$ cat src/rtl/nrisc_pkg.sv
// Shared nRISC definitions: datapath width, ALU command encodings, flag layout
// and the issue-stage FSM states.
package nrisc_pkg;

   localparam int TAM = 16;

   localparam logic [2:0] ULA_ADD = 3'b000;
   localparam logic [2:0] ULA_SUB = 3'b001;
   localparam logic [2:0] ULA_AND = 3'b010;
   localparam logic [2:0] ULA_OR  = 3'b011;
   localparam logic [2:0] ULA_XOR = 3'b100;
   localparam logic [2:0] ULA_SHR = 3'b101;
   localparam logic [2:0] ULA_SHL = 3'b110;
   localparam logic [2:0] ULA_NOT = 3'b111;

   localparam int FLAG_MINUS = 2;
   localparam int FLAG_ZERO  = 1;
   localparam int FLAG_CARRY = 0;

   typedef enum logic [1:0] {
      ST_IDLE = 2'd0,
      ST_EXEC = 2'd1,
      ST_DONE = 2'd2
   } state_t;

   // Shift and rotate are the only commands issued as repeated 1-bit steps.
   function automatic logic is_iterative(input logic [2:0] ctrla);
      return (ctrla == ULA_SHR) || (ctrla == ULA_SHL);
   endfunction

endpackage

$ cat src/rtl/nrisc_ula_seq.sv
// Issue stage in front of the combinational nRISC ALU: accepts one operation,
// replays shifts/rotates one bit per cycle through the ALU, then holds the result.
module nrisc_ula_seq
   import nrisc_pkg::state_t, nrisc_pkg::ST_IDLE, nrisc_pkg::ST_EXEC,
          nrisc_pkg::ST_DONE, nrisc_pkg::is_iterative;
#(
   parameter int TAM = nrisc_pkg::TAM
) (
   input  logic           clk,
   input  logic           rst,
   input  logic           in_valid,
   output logic           in_ready,
   input  logic [3:0]     in_ctrl,
   input  logic [TAM-1:0] in_a,
   input  logic [TAM-1:0] in_b,
   input  logic [3:0]     in_cnt,
   output logic [TAM-1:0] ula_a,
   output logic [TAM-1:0] ula_b,
   output logic [3:0]     ula_ctrl,
   input  logic [TAM-1:0] ula_res,
   input  logic [2:0]     ula_flags,
   output logic           out_valid,
   input  logic           out_ready,
   output logic [TAM-1:0] out_data,
   output logic [2:0]     out_flags,
   output logic           busy
);

   state_t         r_state;
   state_t         w_state_nxt;
   logic [TAM-1:0] r_acc;
   logic [TAM-1:0] r_b;
   logic [3:0]     r_ctrl;
   logic [3:0]     r_cnt;
   logic [2:0]     r_flags;
   logic           w_accept;
   logic           w_iter;

   assign w_accept = in_valid && in_ready;
   assign w_iter   = is_iterative(in_ctrl[2:0]);

   // NOTE: sequential state uses non-blocking assignments so every register
   // samples the pre-edge values, independent of statement order.
   always_ff @(posedge clk or negedge rst) begin
      if (!rst) r_state <= ST_IDLE;
      else      r_state <= w_state_nxt;
   end

   // NOTE: every output of this block gets a default first, so no path can
   // leave a signal unassigned and infer a latch.
   always_comb begin
      w_state_nxt = r_state;
      in_ready    = 1'b0;
      out_valid   = 1'b0;
      busy        = 1'b1;
      ula_a       = '0;
      ula_b       = '0;
      ula_ctrl    = '0;
      out_data    = '0;
      out_flags   = '0;
      unique case (r_state)
         ST_IDLE: begin
            in_ready = 1'b1;
            busy     = 1'b0;
            if (in_valid)
               w_state_nxt = (w_iter && (in_cnt == 4'd0)) ? ST_DONE : ST_EXEC;
         end
         ST_EXEC: begin
            ula_a    = r_acc;
            ula_b    = r_b;
            ula_ctrl = r_ctrl;
            if (r_cnt == 4'd1) w_state_nxt = ST_DONE;
         end
         ST_DONE: begin
            out_valid = 1'b1;
            out_data  = r_acc;
            out_flags = r_flags;
            if (out_ready) w_state_nxt = ST_IDLE;
         end
         default: w_state_nxt = ST_IDLE;
      endcase
   end

   // NOTE: the datapath registers are few and must read as zero after reset,
   // so each one is cleared asynchronously alongside the FSM.
   always_ff @(posedge clk or negedge rst) begin
      if (!rst) begin
         r_acc   <= '0;
         r_b     <= '0;
         r_ctrl  <= '0;
         r_cnt   <= '0;
         r_flags <= '0;
      end else if (w_accept) begin
         r_acc   <= in_a;
         r_b     <= in_b;
         r_ctrl  <= in_ctrl;
         r_cnt   <= w_iter ? in_cnt : 4'd1;
         r_flags <= '0;
      end else if (r_state == ST_EXEC) begin
         // Only the last step's flags survive; earlier ones are overwritten.
         r_acc   <= ula_res;
         r_flags <= ula_flags;
         r_cnt   <= r_cnt - 4'd1;
      end
   end

endmodule

$ cat config.mk
export PLATFORM = asap7
export DESIGN_NAME = nrisc_ula_seq
export DESIGN_NICKNAME = d
export VERILOG_FILES = /design/src/rtl/nrisc_pkg.sv /design/src/rtl/nrisc_ula_seq.sv
export SDC_FILE = /design/constraint.sdc
export NUM_CORES = 1
export LEC_CHECK = 0
export BUFFER_PORTS_ARGS = -buffer_cell BUFx2_ASAP7_75t_R
export CORE_MARGIN = 3
export CORE_UTILIZATION = 49
export CORNER = TC
export DETAILED_ROUTE_END_ITERATION = 12
export PLACE_DENSITY = 0.8
export SLEW_MARGIN = 20
export SYNTH_ARGS = -nofsm -noshare
export SYNTH_HDL_FRONTEND = slang
export SYNTH_SLANG_ARGS = --single-unit
$ cat constraint.sdc
# times in ps, capacitances in fF
create_clock -name clk -period 300 [get_ports clk]
set_input_delay 60 -clock clk [delete_from_list [all_inputs] [get_ports clk]]
set_output_delay 60 -clock clk [all_outputs]
set_load 2 [all_outputs]
==> flow_metrics.tcl <==
set metrics [dict create \
    ant_nets 0 \
    cap_viol_max_count 0 \
    layout.filler_cells 330 \
    synth-simple-area-share_pct 27.8 \
    path_clk_slew_ps 43 \
    synth_adder_area_share_pct 0 \
    placement.setup.worst_slack_ps 31.6 \
    ys.warnings.count 1 \
    antenna-diode-count 0 \
    boundaryPins 121 \
    worst-path-max-fanout 8 \
    critical_path_class "register to output pin" \
    leakage_nw 43.7 \
    floorplan.initialDensity_pct 51.8 \
    ys_seq_elements 45 \
    globalplace.congestion 0.561 \
    postSynthCellCount 233 \
    synth_comb_area_leader "simple AND/OR/NAND/NOR gates" \
    power_report.internal_total_w 0.000695 \
    worst_slew_pin_slew_ps 197 \
    tritoncts_clock_tree "built" \
    routed-wl-m3_um 463 \
    cp_data_arrival_time_ps 244 \
    critPathCaptureType "output pin" \
    placement.io_buffers 120 \
    fmax_mhz 3280 \
    design_power_total_w 0.00120 \
    cts_buffer_depth 2 \
    detailed_route_wire_length_per_cell_um 2.40 \
    ir_drop_mv 5.49 \
    setup_slack_ps -4.43 \
    compound_gate_portion_of_the_synthesized_area_pct 16.9 \
    rsz0062_at_grt "true" \
    most_frequent_standard_cell_in_the_layout_excluding_fill_and_tap_cells "NOR2x1_ASAP7_75t_R" \
    p_clk_share_pct 7.4 \
    nets 469 \
    cp_data_required_time_ps 240 \
    failed_checks "negative setup slack" \
    synth_area_sq_um 35.6 \
    vias_in_the_first_global_route 2778 \
    postLayoutCoreUtil_pct 77.6 \
    p_switching_w 0.000508 \
    layout_worst_path_cycle_share_pct 101 \
    outcome "finished with violations" \
    die_area_sq_um 211 \
    average_via_count_per_standard_cell 6.16 \
    worst_setup_skew_after_layout_ps 6.27 \
    grt_pass1_wl_um 1590 \
    ctsRootBufferMaster "BUFx2_ASAP7_75t_R" \
    route.detailed.drc 0 \
    clk-insertion-delay-late_ps 56 \
    timing.critical_path.from_type "register" \
    post-route-min-period_ps 304 \
    grt_start_max_net_pins 46 \
    chipHeight_um 14.5 \
    final-seq-area_sq_um 17.1 \
    placeableCoreArea_sq_um 68.7 \
    cts_sink_cnt 45 \
    maxSlewViolCount 0 \
    drt_first_pass_iters 3 \
    yosysSeqAreaShare_pct 47.9 \
    ys_types 27 \
    synth_largest_type_area_fraction_pct 47.9 \
    synth.largest_area_cell "DFFASRHQNx1_ASAP7_75t_R" \
    combinationalPowerShare_pct 58.4 \
    area_delta_synth_final_pct 49.7 \
    power_switching_share_pct 42.2 \
    post_route_cells_drive_above_1_share_pct 45.7 \
    hold_path.class "input pin to register" \
    placement_rows 30 \
    mostFrequentLayoutCells "70 x NOR2x1_ASAP7_75t_R, 69 x BUFx2_ASAP7_75t_R, 45 x DFFASRHQNx1_ASAP7_75t_R, 45 x TIEHIx1_ASAP7_75t_R, 42 x BUFx3_ASAP7_75t_R" \
    drt_first_iter_violations 133 \
    numCtsBuffers 5 \
    globalRouteTotalUtil_pct 6.06 \
    timing.final.setup_violations 39 \
    yosys.area_share.xor_xnor_pct 0.451 \
    syn_area_per_cell_sq_um 0.153 \
    whs_ps 16.1 \
    power_frac_seq_pct 34.2 \
    power.density_nw_per_um2 22600 \
    via_count 2875 \
    synthTopCellsByArea "DFFASRHQNx1_ASAP7_75t_R 48%, NOR2x1_ASAP7_75t_R 23%, AO221x1_ASAP7_75t_R 7.4%" \
    timing.final.hold_violations 0 \
    cts_htree_levels 2 \
    m2_length_um 335 \
    die_x_um 14.5 \
    place_hpwl_um 878 \
    worst_slew_margin_rel_pct 38.3 \
    wl_final_um 1120 \
    multi_input_comb_area_sq_um 17.5 \
    m4_length_um 146 \
    grt-ovfl-total 0 \
]
[power by group through the flow]
| stage | Clock [W] | Sequential [W] | Combinational [W] |
|---|---|---|---|
| floorplan | 0 | 0.000391 | 0.000432 |
| global placement | 0 | 0.000403 | 0.000527 |
| detailed placement | 0 | 0.000405 | 0.000532 |
| CTS | 0.0000915 | 0.000394 | 0.000628 |
| global route | 0.0000968 | 0.000417 | 0.000737 |
| finish | 0.0000895 | 0.000411 | 0.000703 |
[sequential cells by signal, indices dropped and copies added, names as in the netlist]
signal	count
r_flags	3
r_state	2
r_cnt	4
r_b	16
r_ctrl	4
r_acc	16
[worst paths after layout]
path | startpoint | end | cells after the start | slack [ps]
hold reg to reg | r_cnt[0]$_DFFE_PN0P_ | r_cnt[0]$_DFFE_PN0P_ | 1 | 63
min in group asynchronous | rst | r_acc[9]$_DFFE_PN0P_ | 1 | 33
hold / removal | in_b[4] | r_b[4]$_DFFE_PN0P_ | 2 | 16
max in group asynchronous | rst | r_ctrl[3]$_DFFE_PN0P_ | 1 | 224
setup / recovery | r_state[1]$_DFFE_PN0P_ | ula_a[0] | 5 | -4
setup reg to reg | r_state[0]$_DFFE_PN0P_ | r_acc[5]$_DFFE_PN0P_ | 6 | 34
[area by class of cell]
type                            instances  share of cell area, %
Multi-Input combinational cell        162                   32.9
Inverter                                8                  0.766
Sequential cell                        45                   32.0
Tap cell                               60                   3.28
Clock inverter                          2                  0.301
Tie cell                               45                   3.69
Clock buffer                            6                   1.01
Timing Repair Buffer                  139                   26.0
[cells in the mapped netlist]
| cell | number |
|---|---|
| AOI211x1_ASAP7_75t_R | 1 |
| AO221x1_ASAP7_75t_R | 18 |
| AND2x2_ASAP7_75t_R | 4 |
| NOR2x1_ASAP7_75t_R | 93 |
| BUFx4f_ASAP7_75t_R | 1 |
| TIEHIx1_ASAP7_75t_R | 1 |
| AND4x1_ASAP7_75t_R | 2 |
| XOR2x2_ASAP7_75t_R | 1 |
| INVx3_ASAP7_75t_R | 1 |
| NAND2x1_ASAP7_75t_R | 3 |
| BUFx6f_ASAP7_75t_R | 4 |
| OR2x2_ASAP7_75t_R | 1 |
| DFFASRHQNx1_ASAP7_75t_R | 45 |
| OR4x1_ASAP7_75t_R | 1 |
| AO21x1_ASAP7_75t_R | 22 |
| BUFx3_ASAP7_75t_R | 7 |
| AO22x2_ASAP7_75t_R | 1 |
| AND3x4_ASAP7_75t_R | 2 |
| BUFx2_ASAP7_75t_R | 3 |
| OAI21x1_ASAP7_75t_R | 4 |
| OA21x2_ASAP7_75t_R | 4 |
| BUFx12f_ASAP7_75t_R | 2 |
| INVx1_ASAP7_75t_R | 7 |
| AO32x1_ASAP7_75t_R | 1 |
| OAI22x1_ASAP7_75t_R | 1 |
| AND3x1_ASAP7_75t_R | 2 |
| NOR3x1_ASAP7_75t_R | 1 |
[per-stage QoR]
step / std cells / cell area (sq um) / setup TNS (ps)
after floorplan: 277 / 37.5 / 0
after global placement: 446 / 46.7 / 0
after detailed placement: 446 / 46.7 / 0
after CTS: 465 / 49.8 / -31.5
after global routing: 467 / 53.3 / -594
final: 467 / 53.3 / -75.5
[repair_timing]
| item | 4_1_cts | 5_1_grt |
|---|---|---|
| endpoints found under the setup margin | 55 | 55 |
| hold buffers | 0 | 0 |
| gates resized for setup | 67 | 61 |
| pin swaps | 2 | 2 |
| setup buffers | 8 | 2 |
| cloned | 3 | 0 |
[worst max-delay path, cell delays in order, from the launching register on]
cell and delay [ps]:
DFFASRHQNx1_ASAP7_75t_R 68, BUFx3_ASAP7_75t_R 25, NAND2x2_ASAP7_75t_R 25, BUFx6f_ASAP7_75t_R 31, NOR2x1_ASAP7_75t_R 13, BUFx3_ASAP7_75t_R 24
[cells by family after synthesis]
group	after synthesis
xor gates and xnor gates	1
buffers and inverters	25
DFF	45
other	1
and+or+nand+nor	109
AOI/OAI and AO/OA	52
[per-layer routing]
layer,vias to the layer above,global-route usage [%]
M5,2,6.08
M1,1077,-
M2,1491,10.6
M3,213,10.3
M6,0,0
M7,-,0
M4,92,3.31
Note: power is estimated with default switching activity, not from simulation.
